`src/rtl/vinst_queue_pkg.sv`:
```
`default_nettype none
// +--------------------------------------------------------------------------+
// | Module   : vinst_queue_pkg                                               |
// | Purpose  : Shared types and constants for the vector-instruction queue.  |
// |            sa_inst_t is the instruction word moved between the host and  |
// |            the vector-instruction controller.                            |
// | Config   : none (LAP_IQ_NOP_DROP_EN is consumed by vinst_queue).         |
// | Revision : 1.0  initial release                                          |
// +--------------------------------------------------------------------------+
package vinst_queue_pkg;

    typedef struct packed {
        logic [3:0]  opcode;
        logic [7:0]  vsize;
        logic [15:0] addr;
    } sa_inst_t;

    // Default queue depth for the controller front end.
    localparam int LAP_IQ_DEPTH = 8;

    // All-zero opcode is the NOP; an all-zero word is therefore a NOP.
    localparam logic [3:0] LAP_OP_NOP = 4'h0;

endpackage : vinst_queue_pkg
`default_nettype wire

```
`src/rtl/vinst_queue_mem.sv`:
```
`default_nettype none
// +--------------------------------------------------------------------------+
// | Module   : vinst_queue_mem                                               |
// | Purpose  : DEPTH x W storage array, synchronous write, asynchronous read.|
// | Ports    : clk             rising-edge clock                             |
// |            we / waddr / wdata   write port                               |
// |            raddr / rdata        combinational read port                  |
// | Notes    : storage is never reset.                                       |
// | Revision : 1.0  initial release                                          |
// +--------------------------------------------------------------------------+
module vinst_queue_mem #(
    parameter int DEPTH = 8,
    parameter int W     = 28,
    parameter int AW    = $clog2(DEPTH)
) (
    input  logic          clk,
    input  logic          we,
    input  logic [AW-1:0] waddr,
    input  logic [W-1:0]  wdata,
    input  logic [AW-1:0] raddr,
    output logic [W-1:0]  rdata
);

    logic [W-1:0] r_mem [DEPTH];

    always_ff @(posedge clk) begin
        if (we) begin
            r_mem[waddr] <= wdata;
        end
    end

    assign rdata = r_mem[raddr];

endmodule : vinst_queue_mem
`default_nettype wire

```
`src/rtl/vinst_queue.sv`:
```
`default_nettype none
// +--------------------------------------------------------------------------+
// | Module   : vinst_queue                                                   |
// | Purpose  : Show-ahead instruction queue in front of the vector-          |
// |            instruction controller. Host pushes via valid/ready, the      |
// |            controller reads the head on inst/iavail and pops with ird.   |
// | Ports    : clk, reset (sync, active-high)                                |
// |            push_valid, push_inst, push_ready   host push port            |
// |            flush                                discard all entries      |
// |            inst, iavail, ird                    head / pop port          |
// |            count                                occupancy 0..DEPTH       |
// |            ovf_err, unf_err, err_clr            sticky error flags       |
// | Config   : LAP_IQ_NOP_DROP_EN - accepted NOP pushes are not stored.      |
// | Revision : 1.0  initial release                                          |
// +--------------------------------------------------------------------------+
module vinst_queue
    import vinst_queue_pkg::*;
#(
    parameter int DEPTH = LAP_IQ_DEPTH,
    parameter int AW    = $clog2(DEPTH)
) (
    input  logic          clk,
    input  logic          reset,
    input  logic          push_valid,
    input  sa_inst_t      push_inst,
    output logic          push_ready,
    input  logic          flush,
    output sa_inst_t      inst,
    output logic          iavail,
    input  logic          ird,
    output logic [AW:0]   count,
    output logic          ovf_err,
    output logic          unf_err,
    input  logic          err_clr
);

    localparam int           c_W    = $bits(sa_inst_t);
    localparam logic [AW:0]  c_FULL = (AW+1)'(DEPTH);

    logic [AW-1:0] r_wr_ptr;
    logic [AW-1:0] r_rd_ptr;
    logic [AW:0]   r_count;
    logic          r_ovf_err;
    logic          r_unf_err;

    logic          w_full;
    logic          w_empty;
    logic          w_push_acc;
    logic          w_write;
    logic          w_pop;
    logic          w_is_nop;
    logic [c_W-1:0] w_rdata;

    assign w_full  = (r_count == c_FULL);
    assign w_empty = (r_count == '0);

    // Handshake completes whenever the queue is not full; flush swallows it.
    assign w_push_acc = push_valid & ~w_full & ~flush;
    assign w_pop      = ird & ~w_empty & ~flush;
    assign w_is_nop   = (push_inst.opcode == LAP_OP_NOP);

`ifdef LAP_IQ_NOP_DROP_EN
    assign w_write = w_push_acc & ~w_is_nop;
`else
    assign w_write = w_push_acc;
    // Opcode inspection only matters when NOP dropping is built in.
    logic w_unused_nop;
    assign w_unused_nop = w_is_nop;
`endif

    vinst_queue_mem #(
        .DEPTH (DEPTH),
        .W     (c_W),
        .AW    (AW)
    ) u_mem (
        .clk   (clk),
        .we    (w_write),
        .waddr (r_wr_ptr),
        .wdata (push_inst),
        .raddr (r_rd_ptr),
        .rdata (w_rdata)
    );

    always_ff @(posedge clk) begin
        if (reset) begin
            r_wr_ptr <= '0;
            r_rd_ptr <= '0;
            r_count  <= '0;
        end else if (flush) begin
            r_wr_ptr <= '0;
            r_rd_ptr <= '0;
            r_count  <= '0;
        end else begin
            // Pointers are AW bits wide so they wrap modulo DEPTH for free.
            if (w_write) begin
                r_wr_ptr <= r_wr_ptr + 1'b1;
            end
            if (w_pop) begin
                r_rd_ptr <= r_rd_ptr + 1'b1;
            end
            case ({w_write, w_pop})
                2'b10:   r_count <= r_count + 1'b1;
                2'b01:   r_count <= r_count - 1'b1;
                default: r_count <= r_count;
            endcase
        end
    end

    // Sticky error flags: a new error in the same cycle as err_clr wins.
    // A flush cycle never raises a flag.
    always_ff @(posedge clk) begin
        if (reset) begin
            r_ovf_err <= 1'b0;
            r_unf_err <= 1'b0;
        end else begin
            if (push_valid & w_full & ~flush) begin
                r_ovf_err <= 1'b1;
            end else if (err_clr) begin
                r_ovf_err <= 1'b0;
            end
            if (ird & w_empty & ~flush) begin
                r_unf_err <= 1'b1;
            end else if (err_clr) begin
                r_unf_err <= 1'b0;
            end
        end
    end

    assign push_ready = ~w_full;
    assign iavail     = ~w_empty;
    // Storage is not cleared, so mask stale contents to a NOP when empty.
    assign inst       = w_empty ? sa_inst_t'('0) : sa_inst_t'(w_rdata);
    assign count      = r_count;
    assign ovf_err    = r_ovf_err;
    assign unf_err    = r_unf_err;

endmodule : vinst_queue
`default_nettype wire

```
`config.mk`:
```
export PLATFORM = asap7
export DESIGN_NAME = vinst_queue
export DESIGN_NICKNAME = d
export VERILOG_FILES = /design/src/rtl/vinst_queue_pkg.sv /design/src/rtl/vinst_queue_mem.sv /design/src/rtl/vinst_queue.sv
export SDC_FILE = /design/constraint.sdc
export NUM_CORES = 1
export LEC_CHECK = 0
export ABC_AREA = 0
export BUFFER_PORTS_ARGS = -buffer_cell BUFx4_ASAP7_75t_R
export CORE_UTILIZATION = 25
export CORNER = TC
export CTS_BUF_LIST = BUFx2_ASAP7_75t_R
export DETAILED_ROUTE_END_ITERATION = 8
export GPL_TIMING_DRIVEN = 1
export HOLD_SLACK_MARGIN = 5.0
export MAX_ROUTING_LAYER = M5
export SYNTH_ARGS = -nofsm -noshare
export SYNTH_HDL_FRONTEND = slang
export SYNTH_SLANG_ARGS = --single-unit
```
`constraint.sdc`:
```
# times in ps, capacitances in fF
create_clock -name clk -period 420 [get_ports clk]
set_clock_uncertainty 5 [all_clocks]
set_input_delay 126 -clock clk [delete_from_list [all_inputs] [get_ports clk]]
set_output_delay 126 -clock clk [all_outputs]
set_load 1 [all_outputs]
```
=== Word level (Yosys, flattened, before mapping) ===
Memory sizes are Yosys's and may differ from the RTL's. A register that Yosys moved wholly into a read port is not among the register bits.
Index checks and enable logic that the tools add are counted.
W data, S select, Z words.

* Reductions and logical operators: 5
* Equality and inequality tests: 3
* $add $sub $neg: 4
* Bitwise gates (word level): 11
* Multiplexer cells: 9

{| class="wikitable"
|+ Operators with widths
! operator !! count
|-
| $mux W28 || 1
|-
| $and A1 B1 Y1 || 8
|-
| $pmux W4 S2 || 1
|-
| $add A3 B1 Y3 const B || 2
|-
| $mux W3 || 2
|-
| $reduce_bool A2 Y1 || 3
|-
| $mux W1 || 5
|-
| $add A4 B1 Y4 const B || 1
|-
| $eq A4 B4 Y1 const B || 1
|-
| $logic_not A4 Y1 || 1
|-
| $sub A4 B1 Y4 const B || 1
|-
| $not A1 Y1 || 3
|-
| $eq A2 B1 Y1 const B || 1
|-
| $eq A2 B2 Y1 const B || 1
|-
| $reduce_or A2 Y1 || 1
|}

* Bits of input ports: 34
* Memories kept: 1
* Register bits after elaboration: 12
* Memory bits (writable): 224

{| class="wikitable"
|+ Memory list
! name !! depth !! bits a word !! read ports !! clocked after Yosys merged registers in !! write ports !! RTL line !! source
|-
| u_mem.r_mem || 8 || 28 || 1 || 1 || 1 || vinst_queue_mem.sv:24 || <nowiki>logic [W-1:0] r_mem [DEPTH];</nowiki>
|}

=== Longest topological paths before layout ===
Gate-level depths: netlist of the first run.

* Depth in word-level cells: 6
* Mapped depth: 9
* Depth with buffers taken out: 9

=== By module ===
Synthesis of the first run repeated with hierarchy kept, for this count alone.

* Cell total of the unflattened synthesis: 1245
* Area total of the unflattened synthesis: 157.960 um2

{| class="wikitable"
|+ Modules (own cells, without submodules)
! module !! instances !! cells an instance !! area each (um2)
|-
| vinst_queue_mem || 1 || 1135 || 145.523
|-
| vinst_queue || 1 || 110 || 12.437
|}

=== Worst setup path after synthesis of the first run ===
OpenSTA, ideal clock, no wires.

* Path type: flip-flop to output port
* From: register with a tool-made name
* To: output port inst[0] (netlist bit)
* Path slack: 48.9 ps
* Arrival time: 240.1 ps
* Data required time: 289.0 ps
* Path buffers: 3
* Stages on the path, launching flop included: 8
* Cell sequence: DFFHQNx1 -> BUFx2 -> BUFx2 -> BUFx2 -> NAND2x1 -> OA211x2 -> OR3x1 -> AND3x1

{| class="wikitable"
|+ RTL lines
! element !! RTL line !! source
|-
| to (decl) || vinst_queue.sv:28 || <nowiki>output sa_inst_t inst,</nowiki>
|}

==> results.toml, run 1 <==
[placed_design]
io_buffers = 69
place.gp.congestion = 0.568
dp_hpwl_mm = 2.09

[power]
irDropWorstVdd_mv = 1.72
power.switching_uw = 385
intPower_uw = 1070
power_density_mw_per_mm2 = 8000
seqPwrFrac = 0.546
combinationalPowerShare = 0.162
leakage_uw = 0.179
clkPwrFrac = 0.292
power.share.switching = 0.264

[sta]
slew_headroom = 0.656
clock.fmax_mhz = 2020
hold_viol_final = 0
fin_crit_ps = 495
fin_tns_setup_ps = -1960
final-setup-viol-count = 29
rsz0062_at_grt = "true"
slew_viol_final = 0
finalCritPeriodShare = 1.18
finalWorstSetupSlack_ps = -74.6
hold_slack_ps = 47.1
tightest_slew_ps = 110

[status]
violations = "setup timing"
outcome = "finished with violations"

[cts]
numCtsBuffers = 45
clk_latency_ps = 108
cts_sinks = 239
cts_hold_buf = 0
cts-root-buf = "BUFx2"
htree_levels = 2
clkTransAtPathRegs_ps = 26
cts_tree = "done"
cts_max_path_buffers = 3

[global_route]
grt_pass1_wl_mm = 5.50
grt_usage = 0.0745
grt_max_degree = 57
grt_pass1_vias = 10030
grt-ovfl-total = 0

[critical_path]
cp_max_fo = 15
crit_required_ps = 289
end_kind = "output port"
critPathLaunchType = "flip-flop"
crit_type = "reg -> out"
arrival_ps = 364

[die]
fp-row-count = 94
coreArea_um2 = 647
fp.dieW_um = 27.5
die_area_um2 = 759
start_util = 0.252
ios = 70
die_height_um = 27.5

[job]
maxCapViolCount = 0

[final_layout]
drive_gt1_frac = 0.397
n_fill_cell = 2894
register_area_um2 = 69.7
final_common_cell = "NAND2x1"
final_core_util = 0.282
antennaDiodeCount = 0
area_growth_pct = 11.8
multi_input_area_um2 = 78.4
nets = 1392
most-common-layout-cells = "NAND2x1 (255), DFFHQNx1 (238), OA21x2 (141)"

[routing]
drt-initial-drc-count = 191
vias_per_cell = 6.83
via_count = 11097
wl_per_cell_um = 2.26
drtAntennaViolNets = 0
wl_mm = 3.67
drc = 0
dr.pass1.iters = 4

[yosys]
avgSynthCellArea_um2 = 0.128
yosysSeqAreaShare = 0.427
synthCells = 1276
synth-seq-cells = 239
synth_cell_type_count = 26
yosys_warnings = 1
synth_nets = 1311
syn-cell-area_um2 = 163

[hold_path]
hold_class = "in -> reg"
## cell type report
type | instances | area share
Clock inverter | 8 | 0.00280
Inverter | 131 | 0.0318
Clock buffer | 71 | 0.0284
Tap cell | 236 | 0.0377
Timing Repair Buffer | 130 | 0.0870
Sequential cell | 239 | 0.382
Multi-Input combinational cell | 810 | 0.430
## kinds of logic (layout without fill, tap and decap cells)
kind of cell,after synthesis,after routing,synth area share
buffers and inverters,227,340,0.0931
AO/OA/AOI/OAI,346,346,0.226
XOR/XNOR,5,5,0.00492
flip-flops,239,239,0.427
adder cells (fa/ha/maj),1,1,0.00125
AND/OR/NAND/NOR,458,458,0.248
## synthesized netlist by cell type, drive strengths merged
master	number	area share
FA	1	0.0013
AO32	2	0.0014
NOR2	86	0.046
AND2	8	0.0043
OR4	6	0.0038
XOR2	1	0.00098
AO211	1	0.0014
INV	131	0.035
NAND2	256	0.14
OR2	1	0.00054
NAND3	1	0.0018
OA21	141	0.088
AND4	4	0.0025
AO21	85	0.051
BUF	96	0.058
XNOR2	4	0.0039
OA211	116	0.083
OA33	1	0.00089
OR3	62	0.033
DFFHQN	239	0.43
AND3	34	0.018
## power by group through the flow
| stage | combinational [uW] | sequential (uW) | clock [uW] |
|---|---|---|---|
| 2_1_floorplan | 182 | 820 | 0 |
| 3_3_place_gp | 223 | 823 | 0 |
| 3_5_place_dp | 225 | 824 | 0 |
| 4_1_cts | 235 | 797 | 436 |
| 5_1_grt | 249 | 800 | 464 |
| 6_report | 236 | 797 | 426 |
## final timing paths
check / cells past startpoint / slack (ps) / end / startpoint
setup / recovery: 7 / -75 / inst[27] / flip-flop
hold / removal: 3 / 47 / ovf_err$_SDFFE_PP0P_ / reset
setup reg to reg: 10 / 60 / u_mem.r_mem[3][20]$_DFFE_PP_ / count[0]$_SDFFE_PP0P_
hold reg to reg: 2 / 60 / u_mem.r_mem[7][24]$_DFFE_PP_ / u_mem.r_mem[7][24]$_DFFE_PP_
## timing repair
action                     CTS  global route
pin swaps                    3             1
setup buffers               11             2
setup endpoints to repair   30            30
resized for setup           45            18
cloned                       5             2
## per-layer routing
layer	routed length, um	up-vias	GRT usage	part of all wire
M7	0	-	-	0
M6	0	0	-	0
M5	122	0	0.0168	0.033
M4	292	116	0.0161	0.080
M3	1640	514	0.106	0.45
M2	1610	6090	0.142	0.44
M1	-	4377	-	-
## registers in the layout, indices dropped and copies added (netlist names), named ones only
| register | flops |
|---|---|
| ovf_err | 1 |
| r_wr_ptr | 3 |
| count | 4 |
| unf_err | 1 |
| r_rd_ptr | 3 |
| u_mem.r_mem | 224 |
## critical path, cell delays in order (launching register included)
cell and delay (ps):
DFFHQNx3 73, BUFx12f 26, BUFx12f 27, NAND2x1 10, OA211x2 37, OR3x1 33, AND3x1 20, BUFx4 26
## per-stage QoR
stage	power, uW	setup WS, ps	area (um^2)	instances
finish	1460	-74.6	182	1625
floorplan	1000	48.9	163	1276
global route	1510	-99.0	182	1625
global placement	1050	9.32	173	1528
CTS	1470	-82.5	182	1622
detailed placement	1050	9.17	173	1528
No activity file was read; power rests on OpenSTA's default activity.
==> inputs of run 2 (changes only) <==
- CORE_UTILIZATION: 25 -> 55
- PLACE_DENSITY: not set -> 0.75
==> run 2 against run 1 <==
Against the previous run:
- the flow still finishes with violations (setup timing)
- sequential share of layout area increased by 0.90 points
- combinational power decreased by 2%
- worst setup slack improved by 5.0 ps
- utilization increased by 33 points
- largest cell class unchanged
- largest power group unchanged
==> results.toml, run 2 (synthesized netlist as in run 1, its figures left out) <==
[status]
outcome = "finished with violations"
violations = "setup timing"

[critical_path]
crit_top_cell = "BUFx12f"
crit_required_ps = 289
crit_path_top_delay_cell = "DFFHQNx3"
crit_buf_inv = 3
crit_type = "reg -> out"
critPathLaunchType = "flip-flop"
timing.rr.start = "count[1]$_SDFFE_PP0P_"
end_kind = "output port"
slowest_delay_ps = 80
cp_max_fo = 18
cp.depth = 7
crit_family = "flip-flops"
ff2ff_path_depth = 11
cp_cell_sequence = "BUFx12f -> BUFx12f -> NAND2x1 -> OA211x2 -> OR3x1 -> AND3x1 -> BUFx4"
arrival_ps = 359

[cts]
numCtsBuffers = 43
cts_sinks = 239
cts_max_path_buffers = 3
clk_latency_ps = 94
cts_tree = "done"
cts_hold_buf = 0
clkTransAtPathRegs_ps = 24
cts-root-buf = "BUFx2"
htree_levels = 2

[sta]
hold_slack_ps = 59.1
finalCritPeriodShare = 1.17
slew_viol_final = 0
hold_viol_final = 0
slew_headroom = 0.640
finalWorstSetupSlack_ps = -69.6
tightest_slew_ps = 115
clock.fmax_mhz = 2040
final-setup-viol-count = 28
fin_tns_setup_ps = -1812
fin_crit_ps = 490
rsz0062_at_grt = "true"

[routing]
drc = 0
vias_per_cell = 7.30
drtAntennaViolNets = 0
dr.pass1.iters = 3
wl_per_cell_um = 2.03
wl_mm = 3.03
via_count = 10915
drt-initial-drc-count = 212

[final_layout]
n_fill_cell = 1545
antennaDiodeCount = 0
nets = 1383
largest-register = "u_mem.r_mem"
largest_reg_flops = 224
drive_gt1_frac = 0.389
register_area_um2 = 69.8
multi_input_area_um2 = 78.5
final_common_cell = "NAND2x1"
area_growth_pct = 9.22
most-common-layout-cells = "NAND2x1 (253), DFFHQNx1 (236), OA21x2 (141)"

[die]
die_height_um = 19.2
ios = 70
fp.dieW_um = 19.2
start_util = 0.559
die_area_um2 = 370
fp-row-count = 63
coreArea_um2 = 292

[hold_path]
whs_path_depth = 3
min_from = "reset"
hold_class = "in -> reg"

[power]
power_density_mw_per_mm2 = 7920
leakage_uw = 0.179
irDropWorstVdd_mv = 2.98

[global_route]
grt_pass1_wl_mm = 4.74
grt_pass1_vias = 9956
grt-ovfl-total = 0
grt_usage = 0.127
grt_max_degree = 57

[placed_design]
dp_hpwl_mm = 1.64
place.gp.congestion = 0.553
io_buffers = 69

[job]
maxCapViolCount = 0
==> run 2: cell count changes in the layout (fill, tap and decap cells not counted), moves of 3 or more <==
cell,before,now
BUFx3,28,18
BUFx4f,5,9
BUFx12f,11,7
BUFx2,71,62
AND3x1,31,34
BUFx16f,0,4
AND3x2,3,0
==> run 2: timing repair <==
action	in CTS	in global routing
endpoints found under the setup margin	29	30
setup buffers	6	7
resized for setup	30	14
pin swaps	2	24
cloned	5	5
==> run 2: metrics by stage <==
step / std cells / utilization / total power [uW] / instance area (um^2) / worst slack [ps]
floorplan: 1276 / - / 1000 / 163 / 48.9
global placement: 1407 / 0.577 / 1040 / 169 / 9.31
detailed placement: 1407 / 0.577 / 1050 / 169 / 6.99
CTS: 1484 / 0.602 / 1410 / 176 / -72.3
global route: 1495 / 0.610 / 1450 / 178 / -87.7
finish: 1495 / 0.610 / 1410 / 178 / -69.6
==> run 2: routing by layer <==
layer  up-vias  share of wire  track usage  wire length (um)
M1        4348              -            -                 -
M2        5972           0.41        0.234              1240
M3         506           0.48        0.194              1450
M4          89          0.085       0.0224               258
M5           0          0.026       0.0219                78
M6           0              0            -                 0
M7           -              0            -                 0
==> run 2: final cells by class <==
cell class	count	area share
timing repair buffer	123	0.0885
sequential	239	0.391
inverter	131	0.0325
tap	126	0.0206
clock inverter	4	0.00131
multi-input combinational	810	0.440
clock buffer	62	0.0254
==> run 2: worst register-to-register path, stage delays in order, from the launching register on <==
cell and delay [ps]:
DFFHQNx2 62, BUFx3 28, AND3x1 21, BUFx3 19
AO211x2 32, AND2x2 26, FAx1 25, INVx1 13
OR3x1 30, OA33x2 41, XNOR2x2 29, AND2x2 19
==> run 2: path summary, 6_finish.rpt <==
check | to | slack [ps]
max reg2reg | count[2]$_SDFFE_PP0P_ | 58
max | inst[27] | -70
min reg2reg | u_mem.r_mem[5][1]$_DFFE_PP_ | 60
min | unf_err$_SDFFE_PP0P_ | 59
==> run 2: where the power goes <==
part,internal [uW],switching [uW],total (uW),leakage (uW)
sequential,753,44.0,797,0.0528
clock,147,235,382,0.00443
combinational,147,84.0,231,0.122
==> inputs of run 3 (changes only) <==
- BUFFER_PORTS_ARGS: -buffer_cell BUFx4_ASAP7_75t_R -> -buffer_cell BUFx2_ASAP7_75t_R
==> run 3 against run 2 <==
Against the previous run:
- the flow still finishes with violations (setup timing)
- fmax fell by 0.12%
- first-iteration DRC count rose by 31%
- cell area fell by 2.4%
==> results.toml, run 3 (synthesized netlist as in run 1, its figures left out) <==
[status]
outcome = "finished with violations"
violations = "setup timing"

[die]
die_area_um2 = 370
die_height_um = 19.2
fp.dieW_um = 19.2
coreArea_um2 = 292
start_util = 0.559
fp-row-count = 63
ios = 70

[power]
seqPwrFrac = 0.569
power_density_mw_per_mm2 = 8060
intPower_uw = 1040
combinationalPowerShare = 0.157
power.switching_uw = 363
power.share.switching = 0.259
irDropWorstVdd_mv = 3.17
leakage_uw = 0.168
clkPwrFrac = 0.274

[final_layout]
most-common-layout-cells = "NAND2x1 (254), DFFHQNx1 (236), OA21x2 (141)"
antennaDiodeCount = 0
largest-register = "u_mem.r_mem"
design_area_um2 = 174
final_core_util = 0.595
drive_gt1_frac = 0.382
final_common_cell = "NAND2x1"
nets = 1368
area_growth_pct = 6.57
largest_reg_flops = 224

[routing]
drtAntennaViolNets = 0
dr.pass1.iters = 3
wl_mm = 3.01
via_count = 10693
wl_per_cell_um = 2.03
wl_m3_mm = 1.41
wl_m2_mm = 1.25
drt-initial-drc-count = 277
vias_per_cell = 7.22
drc = 0
wl_m4_um = 245

[placed_design]
place.gp.congestion = 0.559
pre_cts_slack_ps = 16.9
io_buffers = 69
placed_cell_area_um2 = 166
dp_hpwl_mm = 1.61

[critical_path]
crit_type = "reg -> out"
crit_required_ps = 289
cp_max_fo = 32
arrival_ps = 359
critPathLaunchType = "flip-flop"
rrSetupSlack_ps = 72
end_kind = "output port"

[cts]
clk_latency_ps = 96
cts_max_path_buffers = 3
htree_levels = 2
cts_hold_buf = 0
cts_tree = "done"
cts-root-buf = "BUFx2"
cts_sinks = 239
numCtsBuffers = 42
clkTransAtPathRegs_ps = 27

[global_route]
grt_max_degree = 57
grt_pass1_wl_mm = 4.73
grt_usage = 0.127
grt_pass1_vias = 9609
grt-ovfl-total = 0

[sta]
finalCritPeriodShare = 1.17
fin_tns_setup_ps = -1625
final-setup-viol-count = 28
clock.fmax_mhz = 2040
rsz0062_at_grt = "true"
slew_viol_final = 0
finalWorstSetupSlack_ps = -70.1
slew_headroom = 0.637
fin_crit_ps = 490
tightest_slew_ps = 116
hold_viol_final = 0

[hold_path]
hold_class = "in -> reg"

[job]
maxCapViolCount = 0
==> run 3: cell count changes in the layout (fill, tap and decap cells not counted), moves of 4 or more <==
| cell | before | now |
|---|---|---|
| BUFx4f | 9 | 0 |
| BUFx6f | 21 | 13 |
| BUFx4 | 62 | 0 |
| BUFx3 | 18 | 22 |
| BUFx12f | 7 | 2 |
| BUFx2 | 62 | 125 |
==> run 3: layer usage <==
layer / part of all wire / track usage / vias up
M1: - / - / 4319
M2: 0.41 / 0.239 / 5760
M3: 0.47 / 0.192 / 508
M4: 0.081 / 0.0192 / 106
M5: 0.034 / 0.0257 / 0
M6: 0 / - / 0
M7: 0 / - / -
==> run 3: path summary, 6_finish.rpt <==
kind	endpoint	depth (start not counted)	start
setup / recovery	inst[27]	7	flip-flop
hold reg to reg	u_mem.r_mem[3][7]$_DFFE_PP_	2	u_mem.r_mem[3][7]$_DFFE_PP_
hold / removal	unf_err$_SDFFE_PP0P_	3	reset
setup reg to reg	count[2]$_SDFFE_PP0P_	10	count[1]$_SDFFE_PP0P_
==> run 3: critical path: stages (launching register included) <==
cell      delay (ps)
DFFHQNx3          70
BUFx12f           27
BUFx16f           28
NAND2x1           13
OA211x2           39
OR3x1             29
AND3x1            19
BUFx2             20
==> run 3: stage by stage <==
step / instances / hold slack (ps) / total power (uW)
2_1_floorplan: 1276 / 59.1 / 1000
3_3_place_gp: 1402 / 60.4 / 1040
3_5_place_dp: 1402 / 60.2 / 1040
4_1_cts: 1476 / 45.7 / 1400
5_1_grt: 1481 / 38.3 / 1450
6_report: 1481 / 50.9 / 1400
==> run 3: cell type report <==
cell class | count | area, um^2
Timing Repair Buffer | 109 | 11.5
Clock buffer | 62 | 4.52
Multi-Input combinational cell | 810 | 78.4
Tap cell | 126 | 3.67
Inverter | 131 | 5.77
Clock inverter | 4 | 0.277
Sequential cell | 239 | 69.8
Fill cell | 1543 | 118
==> run 3: power groups by stage <==
stage / registers (uW) / clock network (uW) / logic (uW)
floorplan: 820 / 0 / 182
global placement: 824 / 0 / 212
detailed placement: 824 / 0 / 213
CTS: 797 / 389 / 218
global route: 801 / 414 / 231
finish: 797 / 385 / 220
==> run 3: what timing repair did <==
action,CTS,global route
setup endpoints to repair,29,29
gates cloned,4,4
setup buffers,4,1
pin swaps,7,1
resized for setup,20,11
